[config.mk]
export PLATFORM = asap7
export DESIGN_NAME = sample_buffer_reader
export DESIGN_NICKNAME = d
export VERILOG_FILES = /design/src/rtl/sample_buf_pkg.sv /design/src/rtl/sample_buffer_reader.sv
export SDC_FILE = /design/constraint.sdc
export NUM_CORES = 1
export LEC_CHECK = 0
export BUFFER_PORTS_ARGS = -buffer_cell BUFx2_ASAP7_75t_R
export CAP_MARGIN = 20
export CORE_MARGIN = 1
export CORE_UTILIZATION = 51
export CORNER = BC
export DETAILED_ROUTE_END_ITERATION = 8
export GPL_ROUTABILITY_DRIVEN = 0
export GPL_TIMING_DRIVEN = 1
export PLACE_DENSITY = 0.75
export SYNTH_ARGS = -nofsm -noshare
export SYNTH_HDL_FRONTEND = slang
export SYNTH_SLANG_ARGS = --single-unit
[constraint.sdc]
# times in ps, capacitances in fF
create_clock -name in_clk -period 200 [get_ports in_clk]
set_input_delay 30 -clock in_clk [delete_from_list [all_inputs] [get_ports in_clk]]
set_output_delay 30 -clock in_clk [all_outputs]
set_load 1 [all_outputs]
[src/rtl/sample_buf_pkg.sv]
// rtl/sample_buf_pkg.sv - shared types and constants for the capture sample buffer
//
// Purpose : state encoding of the sample buffer reader and the sample RAM
//           geometry shared with the capture-side write counter.
// Contents: SAMPLE_ADDR_W  sample RAM address width
//           SAMPLE_DATA_W  sample width in bits
//           rd_state_e     reader FSM states
package sample_buf_pkg;

   localparam int SAMPLE_ADDR_W = 10;
   localparam int SAMPLE_DATA_W = 8;

   typedef enum logic [2:0] {
      IDLE    = 3'd0,
      FETCH   = 3'd1,
      WAIT    = 3'd2,
      PRESENT = 3'd3,
      DONE    = 3'd4
   } rd_state_e;

endpackage

[src/rtl/sample_buffer_reader.sv]
// rtl/sample_buffer_reader.sv - reads the circular capture buffer back to the host, oldest first
//
// Purpose : on in_start, walks all 2**ADDR_W RAM locations beginning at the
//           capture write pointer and hands each byte to the host through a
//           valid/ack handshake.
// Ports   : in_clk, in_reset_n      clock, synchronous active-low reset
//           in_start, in_abort      one-cycle control pulses
//           in_wr_ptr               capture write pointer (oldest sample)
//           out_rd_en, out_rd_addr  RAM read port, data returns next cycle
//           in_rd_data              RAM read data
//           out_data, out_valid     byte to host, held until in_ack
//           in_ack                  host accepts out_data
//           out_busy, out_done      readout in progress / complete
//           out_checksum            running byte sum (SAMPLE_BUFFER_READER_CHECKSUM_EN only)
// Build   : define SAMPLE_BUFFER_READER_CHECKSUM_EN to add the checksum output.
module sample_buffer_reader
   import sample_buf_pkg::*;
#(
   parameter int ADDR_W = SAMPLE_ADDR_W,
   parameter int DATA_W = SAMPLE_DATA_W
) (
   input  logic              in_clk,
   input  logic              in_reset_n,
   input  logic              in_start,
   input  logic              in_abort,
   input  logic [ADDR_W-1:0] in_wr_ptr,
   output logic              out_rd_en,
   output logic [ADDR_W-1:0] out_rd_addr,
   input  logic [DATA_W-1:0] in_rd_data,
   output logic [DATA_W-1:0] out_data,
   output logic              out_valid,
   input  logic              in_ack,
   output logic              out_busy,
`ifdef SAMPLE_BUFFER_READER_CHECKSUM_EN
   output logic [DATA_W-1:0] out_checksum,
`endif
   output logic              out_done
);

   // Count value whose acknowledgement completes the buffer.
   localparam logic [ADDR_W:0] LAST_COUNT = (ADDR_W+1)'((2 ** ADDR_W) - 1);

   rd_state_e         state;
   logic [ADDR_W-1:0] addr;
   logic [ADDR_W:0]   count;
   logic              start_ok;
   logic              ack_ok;
   logic [ADDR_W-1:0] addr_inc;

   // A start is only honoured when no readout is running.
   assign start_ok = in_start && ((state == IDLE) || (state == DONE));
   // PRESENT always has out_valid set, so this is the accepted handshake.
   assign ack_ok   = (state == PRESENT) && in_ack;
   assign addr_inc = addr + ADDR_W'(1);

   always_ff @(posedge in_clk) begin
      if (!in_reset_n) begin
         state       <= IDLE;
         addr        <= '0;
         count       <= '0;
         out_rd_en   <= 1'b0;
         out_rd_addr <= '0;
         out_data    <= '0;
         out_valid   <= 1'b0;
         out_busy    <= 1'b0;
         out_done    <= 1'b0;
      end else if (in_abort) begin
         // out_data and out_rd_addr deliberately keep their last values.
         state     <= IDLE;
         out_rd_en <= 1'b0;
         out_valid <= 1'b0;
         out_busy  <= 1'b0;
         out_done  <= 1'b0;
      end else if (start_ok) begin
         state       <= FETCH;
         addr        <= in_wr_ptr;
         count       <= '0;
         out_rd_en   <= 1'b1;
         out_rd_addr <= in_wr_ptr;
         out_busy    <= 1'b1;
         out_done    <= 1'b0;
      end else begin
         // Read enable is a single-cycle strobe issued on entry to FETCH.
         out_rd_en <= 1'b0;
         case (state)
            FETCH: begin
               state <= WAIT;
            end
            WAIT: begin
               // RAM data for the FETCH address is on in_rd_data now.
               out_data  <= in_rd_data;
               out_valid <= 1'b1;
               state     <= PRESENT;
            end
            PRESENT: begin
               if (in_ack) begin
                  out_valid <= 1'b0;
                  addr      <= addr_inc;
                  count     <= count + (ADDR_W+1)'(1);
                  if (count == LAST_COUNT) begin
                     state    <= DONE;
                     out_busy <= 1'b0;
                     out_done <= 1'b1;
                  end else begin
                     state       <= FETCH;
                     out_rd_en   <= 1'b1;
                     out_rd_addr <= addr_inc;
                  end
               end
            end
            IDLE, DONE: begin
               state <= state;
            end
            default: begin
               state    <= IDLE;
               out_busy <= 1'b0;
               out_done <= 1'b0;
            end
         endcase
      end
   end

`ifdef SAMPLE_BUFFER_READER_CHECKSUM_EN
   // Sum of accepted bytes; survives DONE and abort so the host can read it.
   always_ff @(posedge in_clk) begin
      if (!in_reset_n) begin
         out_checksum <= '0;
      end else if (in_abort) begin
         out_checksum <= out_checksum;
      end else if (start_ok) begin
         out_checksum <= '0;
      end else if (ack_ok) begin
         out_checksum <= out_checksum + out_data;
      end
   end
`endif

endmodule
==> impl_metrics.csv, run 1 <==
group,metric,value,unit
status,status,"finished clean",
drt,first_pass_iters,2,
clock_tree,worstSkewPairLatency,40,ps
finish,finalNonFillerCells,376,
finish,area_delta_synth_final,21.8,%
drt,vias,2380,
clock_tree,cts_setup_buffers,0,
floorplanning,initial_utilization,52.4,%
timing,final.setup_skew,3.28,ps
worst_setup_path,critPathLaunchType,"register",
floorplanning,ios,45,
synthesis,avgSynthCellArea,0.130,um2
min_path,whs_path_depth,3,
timing,period_share,97.3,%
drt,final_antenna_net_count,0,
worst_setup_path,rr_startpoint,"count[2]$_SDFFE_PN0P_",
synthesis,synth_cell_type_count,29,
global_routing,grt_pass1_vias,2318,
synthesis,synth_warnings,1,
clock_tree,cts_buffer_depth,2,
drt,routed_wirelength,583,um
synthesis,synth_cells,251,
clock_tree,cts_hold_buf,0,
synthesis,async_flop_share,0,%
finish,diodes,0,
global_routing,grtUsagem4,2.26,%
floorplanning,rows,29,
place,dp_hpwl,455,um
drt,m2_length,223,um
power_and_ir_drop,leakage,26.4,nW
worst_setup_path,cp_max_fo,12,
timing,rsz0062_at_grt,"no",
drt,drt_iter0_drc,47,
timing,period_needed,195,ps
global_routing,grt_use_total,7.49,%
clock_tree,clk_pin_slew_worst_paths,29,ps
global_routing,grt_max_degree,17,
place,placed_cells,367,
min_path,worstHoldStart,"in_wr_ptr[5]",
worst_setup_path,cp-end-kind,"register",
synthesis,synth-main-ff-cell,"DFFHQNx1",
clock_tree,cts-buffers-inserted,5,
power_and_ir_drop,ir_worst_vdd,0.00352,V
drt,viasPerCell,6.33,
synthesis,synth_seq_area_share,41.2,%
finish,final_cell_mix,"BUFx2 (49), DFFHQNx1 (46), INVx1 (30)",
floorplanning,die_w,9.99,um
min_path,hold_end,"addr[5]$_SDFFE_PN0P_",
finish,drive_above_1_share,48.1,%
clock_tree,cts.sink_count,46,
worst_setup_path,ff2ff_path_depth,5,
timing,tightestPinTransition,52.8,ps
clock_tree,cts-root-buf,"BUFx2",
place,io_buffers,44,
drt,wl_m3,286,um
flow_run,drv_cap,0,
drt,wl_per_cell,1.55,um
worst_setup_path,path_class,"reg2reg",
clock_tree,cts_resized,0,
min_path,holdCritPathClass,"in2reg",
worst_setup_path,worstPathArrival,227,ps
global_routing,m3_usage,15.3,%
power_and_ir_drop,powerDensity,16300,mW/mm2
floorplanning,die_y,9.99,um
drt,drc_errors,0,
finish,nets,341,
synthesis,syn_area,32.6,um2
clock_tree,cts_tree,"built",
timing,finalHoldViolations,0,
global_routing,grt_overflow_total,0,
clock_tree,cts_htree_levels,2,
timing,fin_tns_setup,0,ps
finish,layout_commonest_cell,"BUFx2",
global_routing,grt_first_pass_wirelength,967,um
worst_setup_path,r2r_slack,5,ps
timing,slew_headroom,83.5,%
synthesis,synth_fp_nets,274,
timing,setup_viol_count_final,0,
timing,fmax,5140,MHz
global_routing,grtUsagem2,15.5,%
floorplanning,die_area,99.8,um2
worst_setup_path,worstPathRequired,233,ps
floorplanning,core,62.2,um2
global_routing,top_usage_layer,"M2",
timing,finalMaxSlewViolations,0,
worst_setup_path,reg2reg_to,"out_rd_addr[5]$_SDFFE_PN0P_",
drt,wl_m4,42,um
synthesis,synth_seq_cells,46,
-- critical path, cell delays in order, from the launching register on --
cell	delay, ps
DFFHQNx1	45
OR4x1	32
OR5x2	46
AO21x2	32
NAND2x1	11
OA211x2	20
-- stage by stage --
| step | utilization (%) | hold slack [ps] | total power [W] | cell area (um2) | setup slack, ps |
|---|---|---|---|---|---|
| floorplan | - | 34.7 | 0.000468 | 32.6 | -6.97 |
| global placement | 62.6 | 35.8 | 0.000501 | 38.9 | 4.22 |
| detailed placement | 62.6 | 36.2 | 0.000502 | 38.9 | 2.37 |
| CTS | 63.5 | 3.40 | 0.000650 | 39.5 | 2.51 |
| global route | 63.8 | 3.46 | 0.000663 | 39.6 | 0.197 |
| finish | 63.8 | 4.24 | 0.000645 | 39.6 | 5.42 |
-- logic make-up after synthesis --
group,Yosys count,synth area share (%)
compound gates,88,29.9
simple gates,68,19.3
flops,46,41.2
buf+inv,45,7.61
xor+xnor,4,1.97
-- flip-flops by register name, indices dropped and copies added (netlist names) --
signal	cells
state	3
out_busy	1
out_data	8
out_rd_addr	10
addr	10
out_valid	1
out_done	1
out_rd_en	1
count	11
-- synth_stat cells, types with 2 or more instances --
cell / n / area (um2)
INVx1: 31 / 1.36
OA21x2: 17 / 1.74
AND2x2: 8 / 0.700
NOR2x1: 6 / 0.525
BUFx3: 2 / 0.175
OR3x1: 7 / 0.612
AND3x1: 6 / 0.525
OR4x1: 5 / 0.510
NAND2x1: 22 / 1.92
OAI21x1: 13 / 1.52
AO21x1: 16 / 1.40
BUFx2: 11 / 0.802
OR3x4: 2 / 0.262
XOR2x2: 3 / 0.481
DFFHQNx1: 46 / 13.4
AOI21x1: 8 / 0.933
AOI22x1: 2 / 0.292
OA211x2: 29 / 3.38
OR2x2: 7 / 0.612
-- metal layers --
layer,up-vias,part of all wire [%]
M2,1232,38
M1,995,-
M5,0,5.3
M4,37,7.2
M6,0,0
M3,116,49
M7,-,0
-- final cells by class --
class,count,area (um2)
flip-flops and latches,46,13.4
clock buffers,6,0.481
well taps,58,1.69
inverters,31,1.37
repair buffers,74,5.95
clock inverters,1,0.0729
fillers,359,22.5
multi-input cells,160,16.7
-- how the worst max path moves through the flow --
stage | start | endpoint | slack, ps | cells after the start
global placement | count[2]$_SDFFE_PN0P_ | out_rd_addr[2]$_SDFFE_PN0P_ | 4 | 5
CTS | count[2]$_SDFFE_PN0P_ | out_rd_addr[0]$_SDFFE_PN0P_ | 3 | 5
detailed placement | count[2]$_SDFFE_PN0P_ | out_rd_addr[2]$_SDFFE_PN0P_ | 2 | 5
finish | count[2]$_SDFFE_PN0P_ | out_rd_addr[5]$_SDFFE_PN0P_ | 5 | 5
floorplan | count[4]$_SDFFE_PN0P_ | out_rd_addr[5]$_SDFFE_PN0P_ | -7 | 6
global route | count[2]$_SDFFE_PN0P_ | out_rd_addr[4]$_SDFFE_PN0P_ | 0.2 | 5
-- power by group --
part / internal, W / switching (W) / total [W] / leakage, nW
clock: 0.0000489 / 0.000108 / 0.000157 / 0.353
combinational: 0.0000613 / 0.0000556 / 0.000117 / 18.6
sequential: 0.000362 / 0.00000840 / 0.000371 / 7.53
No activity file was read; power rests on OpenSTA's default activity.
==> run 2, diff against run 1 <==
--- a/config.mk
+++ b/config.mk
@@ -14,6 +14,7 @@
 export GPL_ROUTABILITY_DRIVEN = 0
 export GPL_TIMING_DRIVEN = 1
 export PLACE_DENSITY = 0.75
+export SETUP_SLACK_MARGIN = 15.0
 export SYNTH_ARGS = -nofsm -noshare
 export SYNTH_HDL_FRONTEND = slang
 export SYNTH_SLANG_ARGS = --single-unit
==> impl_metrics.csv, run 2 (synthesis results as in run 1) <==
group,metric,value,unit
status,status,"finished clean",
power_and_ir_drop,leakage,28.1,nW
worst_setup_path,path_class,"reg2reg",
worst_setup_path,ff2ff_path_depth,6,
global_routing,grt_use_total,7.80,%
power_and_ir_drop,ir_worst_vdd,0.00415,V
place,io_buffers,44,
timing,setup_viol_count_final,0,
global_routing,grtUsagem4,2.47,%
worst_setup_path,worstPathArrival,235,ps
floorplanning,core,62.2,um2
drt,wl_per_cell,1.62,um
floorplanning,ios,45,
timing,finalMaxSlewViolations,0,
clock_tree,cts_htree_levels,2,
global_routing,grtUsagem2,16.7,%
global_routing,top_usage_layer,"M2",
finish,top_register,"count",
timing,period_needed,193,ps
worst_setup_path,reg2reg_to,"out_rd_addr[3]$_SDFFE_PN0P_",
clock_tree,cts.sink_count,46,
timing,fmax,5180,MHz
flow_run,drv_cap,0,
finish,seq_area,13.4,um2
drt,vias,2530,
min_path,worstHoldStart,"in_wr_ptr[5]",
drt,routed_wirelength,622,um
drt,first_pass_iters,2,
global_routing,grt_pass1_vias,2364,
drt,drc_errors,0,
clock_tree,cts-root-buf,"BUFx2",
power_and_ir_drop,p_total,0.000692,W
worst_setup_path,rr_startpoint,"count[2]$_SDFFE_PN0P_",
floorplanning,die_area,99.8,um2
timing,setup_ws,7.02,ps
floorplanning,die_w,9.99,um
global_routing,grt_max_degree,18,
clock_tree,worstSkewPairLatency,42,ps
finish,largest_reg_flops,11,
finish,diodes,0,
place,preCtsSetupSlack,3.83,ps
drt,final_antenna_net_count,0,
worst_setup_path,r2r_slack,7,ps
timing,slew_headroom,83.9,%
clock_tree,clk_pin_slew_worst_paths,32,ps
finish,nets,348,
drt,viasPerCell,6.59,
global_routing,m3_usage,15.6,%
finish,area_delta_synth_final,25.6,%
worst_setup_path,worstPathRequired,242,ps
timing,hold_slack,3.84,ps
drt,drt_iter0_drc,42,
timing,period_share,96.5,%
floorplanning,die_y,9.99,um
timing,fin_tns_setup,0,ps
min_path,whs_path_depth,3,
finish,multi_input_area,17.0,um2
clock_tree,cts_tree,"built",
finish,layout_commonest_cell,"BUFx2",
power_and_ir_drop,powerDensity,16900,mW/mm2
finish,n_fill_cell,346,
finish,reg_top3,"count: 11 flops, addr: 10 flops, out_rd_addr: 10 flops",
worst_setup_path,cp_max_fo,5,
timing,finalHoldViolations,0,
min_path,hold_end,"addr[5]$_SDFFE_PN0P_",
timing,final.setup_skew,4.78,ps
global_routing,grt_first_pass_wirelength,1.01,mm
finish,drive_above_1_share,50.9,%
timing,tightestPinTransition,51.6,ps
floorplanning,initial_utilization,52.4,%
clock_tree,cts-buffers-inserted,5,
min_path,holdCritPathClass,"in2reg",
timing,rsz0062_at_grt,"yes",
worst_setup_path,critPathLaunchType,"register",
finish,final_cell_mix,"BUFx2 (50), DFFHQNx1 (44), BUFx3 (32)",
clock_tree,cts_buffer_depth,2,
global_routing,grt_overflow_total,0,
floorplanning,rows,29,
place,dp_hpwl,452,um
worst_setup_path,cp-end-kind,"register",
run 2: worst max-delay path, cell delays in order, from the launching register on:
cell and delay (ps):
DFFHQNx1 43, OR4x1 31, OR5x2 47, AOI21x1 23, BUFx6f 18, NAND2x1 6
OA211x2 25
run 2: area by class of cell:
type	instances	share of cell area, %
repair buffers	80	16.1
well taps	58	4.14
flip-flops and latches	46	32.9
clock buffers	8	1.93
multi-input cells	161	41.6
inverters	31	3.39
run 2: metal layers:
metal / vias to the layer above / routed length, um
M1: 1012 / -
M2: 1334 / 236
M3: 146 / 306
M4: 38 / 47
M5: 0 / 32
M6: 0 / 0
M7: - / 0
run 2: through the flow:
stage,utilization [%],std cells,instance area (um2)
6_report,65.8,384,40.9
5_1_grt,65.8,384,40.9
4_1_cts,64.9,381,40.3
3_5_place_dp,62.5,367,38.8
3_3_place_gp,62.5,367,38.8
2_1_floorplan,-,251,32.8
run 2: how the worst max path moves through the flow:
stage,slack (ps),to,from,cells past startpoint
floorplan,-7,out_rd_addr[5]$_SDFFE_PN0P_,count[4]$_SDFFE_PN0P_,6
global placement,8,out_done$_SDFFE_PP0P_,count[3]$_SDFFE_PN0P_,6
CTS,8,out_rd_addr[3]$_SDFFE_PN0P_,count[6]$_SDFFE_PN0P_,6
global route,2,out_rd_addr[3]$_SDFFE_PN0P_,count[2]$_SDFFE_PN0P_,6
finish,7,out_rd_addr[3]$_SDFFE_PN0P_,count[2]$_SDFFE_PN0P_,6
detailed placement,4,out_done$_SDFFE_PP0P_,count[3]$_SDFFE_PN0P_,6
run 2: what timing repair did:
| item | 4_1_cts | 5_1_grt |
|---|---|---|
| pin swaps | 4 | 8 |
| setup buffers | 5 | 3 |
| resized for setup | 4 | 5 |
| hold buffers | 0 | 0 |
| cloned | 1 | 0 |
| setup endpoints to repair | 18 | 16 |
run 2: power by group:
part / internal, W / leakage [nW] / switching, W / total (W)
registers: 0.000363 / 7.62 / 0.00000792 / 0.000371
logic: 0.0000636 / 19.9 / 0.0000577 / 0.000121
clock network: 0.0000863 / 0.576 / 0.000113 / 0.000200
total: 0.000513 / 28.1 / 0.000179 / 0.000692
==> run 3, diff against run 2 <==
--- a/config.mk
+++ b/config.mk
@@ -5,10 +5,12 @@
 export SDC_FILE = /design/constraint.sdc
 export NUM_CORES = 1
 export LEC_CHECK = 0
-export BUFFER_PORTS_ARGS = -buffer_cell BUFx2_ASAP7_75t_R
+export BUFFER_PORTS_ARGS = -buffer_cell BUFx3_ASAP7_75t_R
 export CAP_MARGIN = 20
+export CELL_PAD_IN_SITES_DETAIL_PLACEMENT = 1
+export CELL_PAD_IN_SITES_GLOBAL_PLACEMENT = 1
 export CORE_MARGIN = 1
-export CORE_UTILIZATION = 51
+export CORE_UTILIZATION = 40
 export CORNER = BC
 export DETAILED_ROUTE_END_ITERATION = 8
 export GPL_ROUTABILITY_DRIVEN = 0
==> impl_metrics.csv, run 3 (synthesis results as in run 1) <==
group,metric,value,unit
status,status,"finished clean",
worst_setup_path,path_class,"reg2reg",
timing,setup_viol_count_final,0,
worst_setup_path,r2r_slack,7,ps
finish,nets,350,
worst_setup_path,reg2reg_to,"out_rd_addr[5]$_SDFFE_PN0P_",
finish,drive_above_1_share,50.8,%
floorplanning,initial_utilization,40.8,%
drt,vias,2447,
global_routing,grt_max_degree,28,
drt,wl_per_cell,1.63,um
timing,final.setup_skew,3.77,ps
power_and_ir_drop,p_total,0.000664,W
finish,n_fill_cell,578,
drt,viasPerCell,6.23,
global_routing,grt_overflow_total,0,
power_and_ir_drop,p_seq_share,55.8,%
finish,reg_top3,"count: 11 flops, addr: 10 flops, out_rd_addr: 10 flops",
clock_tree,clk_pin_slew_worst_paths,31,ps
global_routing,grt_use_total,6.51,%
worst_setup_path,cp_max_fo,6,
drt,drc_errors,0,
timing,fmax,5170,MHz
timing,tightestPinTransition,51.7,ps
place,io_buffers,44,
floorplanning,die_area,121,um2
finish,diodes,0,
clock_tree,cts_tree,"built",
power_and_ir_drop,combPwrFrac,19.9,%
finish,utilization,51.9,%
finish,layout_commonest_cell,"BUFx3",
drt,first_pass_iters,3,
min_path,holdCritPathClass,"in2reg",
worst_setup_path,ff2ff_path_depth,6,
floorplanning,die_y,11.0,um
floorplanning,die_w,11.0,um
power_and_ir_drop,powerDensity,16000,mW/mm2
power_and_ir_drop,clkPwrFrac,24.3,%
worst_setup_path,rr_startpoint,"count[5]$_SDFFE_PN0P_",
worst_setup_path,startpoint,"count[5]$_SDFFE_PN0P_",
place,dp_hpwl,493,um
timing,rsz0062_at_grt,"yes",
floorplanning,ios,45,
floorplanning,rows,33,
worst_setup_path,worstPathArrival,227,ps
flow_run,drv_cap,0,
timing,slew_headroom,83.8,%
clock_tree,cts_buffer_depth,2,
drt,routed_wirelength,642,um
power_and_ir_drop,swShare,26.9,%
place,placed_cells,376,
floorplanning,core,79.9,um2
global_routing,grt_pass1_vias,2397,
clock_tree,worstSkewPairLatency,41,ps
drt,m2_length,268,um
timing,hold_slack,3.04,ps
clock_tree,cts-buffers-inserted,5,
drt,top_layer_used,"M5",
worst_setup_path,cp-end-kind,"register",
clock_tree,cts.sink_count,46,
finish,finalNonFillerCells,393,
power_and_ir_drop,ir_worst_vdd,0.00425,V
timing,period_needed,193,ps
worst_setup_path,worstPathRequired,233,ps
power_and_ir_drop,p_sw,0.000179,W
finish,top_register,"count",
timing,period_share,96.7,%
timing,finalHoldViolations,0,
drt,wl_m4,28,um
clock_tree,cts_htree_levels,2,
drt,wl_m3,311,um
timing,finalMaxSlewViolations,0,
finish,area_delta_synth_final,27.4,%
global_routing,grt_first_pass_wirelength,1.05,mm
worst_setup_path,cp-endpoint,"out_rd_addr[5]$_SDFFE_PN0P_",
power_and_ir_drop,p_int,0.000485,W
drt,drt_iter0_drc,53,
finish,final_cell_mix,"BUFx3 (77), DFFHQNx1 (44), INVx1 (29), OA211x2 (29), NAND2x1 (22)",
finish,largest_reg_flops,11,
drt,final_antenna_net_count,0,
worst_setup_path,critPathLaunchType,"register",
power_and_ir_drop,leakage,28.8,nW
clock_tree,cts-root-buf,"BUFx2",
==> run 3: stage by stage <==
step           cell area [um2]  setup TNS, ps  worst slack [ps]
2_1_floorplan             32.8          -24.6             -6.88
3_3_place_gp              39.8          -3.41             -1.49
3_5_place_dp              39.8          -12.3             -3.59
4_1_cts                   40.8              0              5.69
5_1_grt                   41.5              0              3.00
6_report                  41.5              0              6.53
==> run 3: layout make-up <==
type | count | area (um2) | share of cell area [%]
clock buffer | 6 | 0.481 | 1.16
clock inverter | 1 | 0.0729 | 0.176
inverter | 31 | 1.39 | 3.34
multi-input combinational | 160 | 16.7 | 40.2
sequential | 46 | 13.4 | 32.4
tap | 66 | 1.92 | 4.64
timing repair buffer | 83 | 7.48 | 18.0
==> run 3: how the worst min path moves through the flow <==
stage	cells after the start	endpoint	start	slack, ps
3_5_place_dp	2	out_valid$_SDFFE_PP0P_	out_valid$_SDFFE_PP0P_	46
5_1_grt	3	addr[5]$_SDFFE_PN0P_	in_wr_ptr[5]	1
6_report	3	addr[5]$_SDFFE_PN0P_	in_wr_ptr[5]	3
4_1_cts	3	addr[5]$_SDFFE_PN0P_	in_wr_ptr[5]	2
2_1_floorplan	2	addr[5]$_SDFFE_PN0P_	in_wr_ptr[5]	35
3_3_place_gp	2	out_valid$_SDFFE_PP0P_	out_valid$_SDFFE_PP0P_	45
==> run 3: metal layers <==
metal  GRT usage, %  up-vias
M7                0        -
M6                0        0
M5             2.94        0
M4             1.48       34
M3             13.3       80
M2             14.0     1320
M1                -     1013
==> run 3: repair_timing <==
action                     in CTS  in global routing
setup endpoints to repair      21                 17
resized for setup               2                  2
hold buffers                    0                  0
pin swaps                       1                  7
setup buffers                   4                  6
==> run 3: critical path: stages, from the launching register on <==
cell      delay (ps)
DFFHQNx1          43
OR4x1             37
OR5x2             40
AO21x2            22
BUFx6f            15
NAND2x1            8
OA211x2           20
==> run 3: power groups by stage <==
| stage | logic [W] | registers, W | clock network [W] |
|---|---|---|---|
| CTS | 0.000128 | 0.000370 | 0.000163 |
| global route | 0.000138 | 0.000371 | 0.000173 |
| finish | 0.000132 | 0.000370 | 0.000161 |
| detailed placement | 0.000125 | 0.000384 | 0 |
| global placement | 0.000125 | 0.000384 | 0 |
| floorplan | 0.0000837 | 0.000386 | 0 |
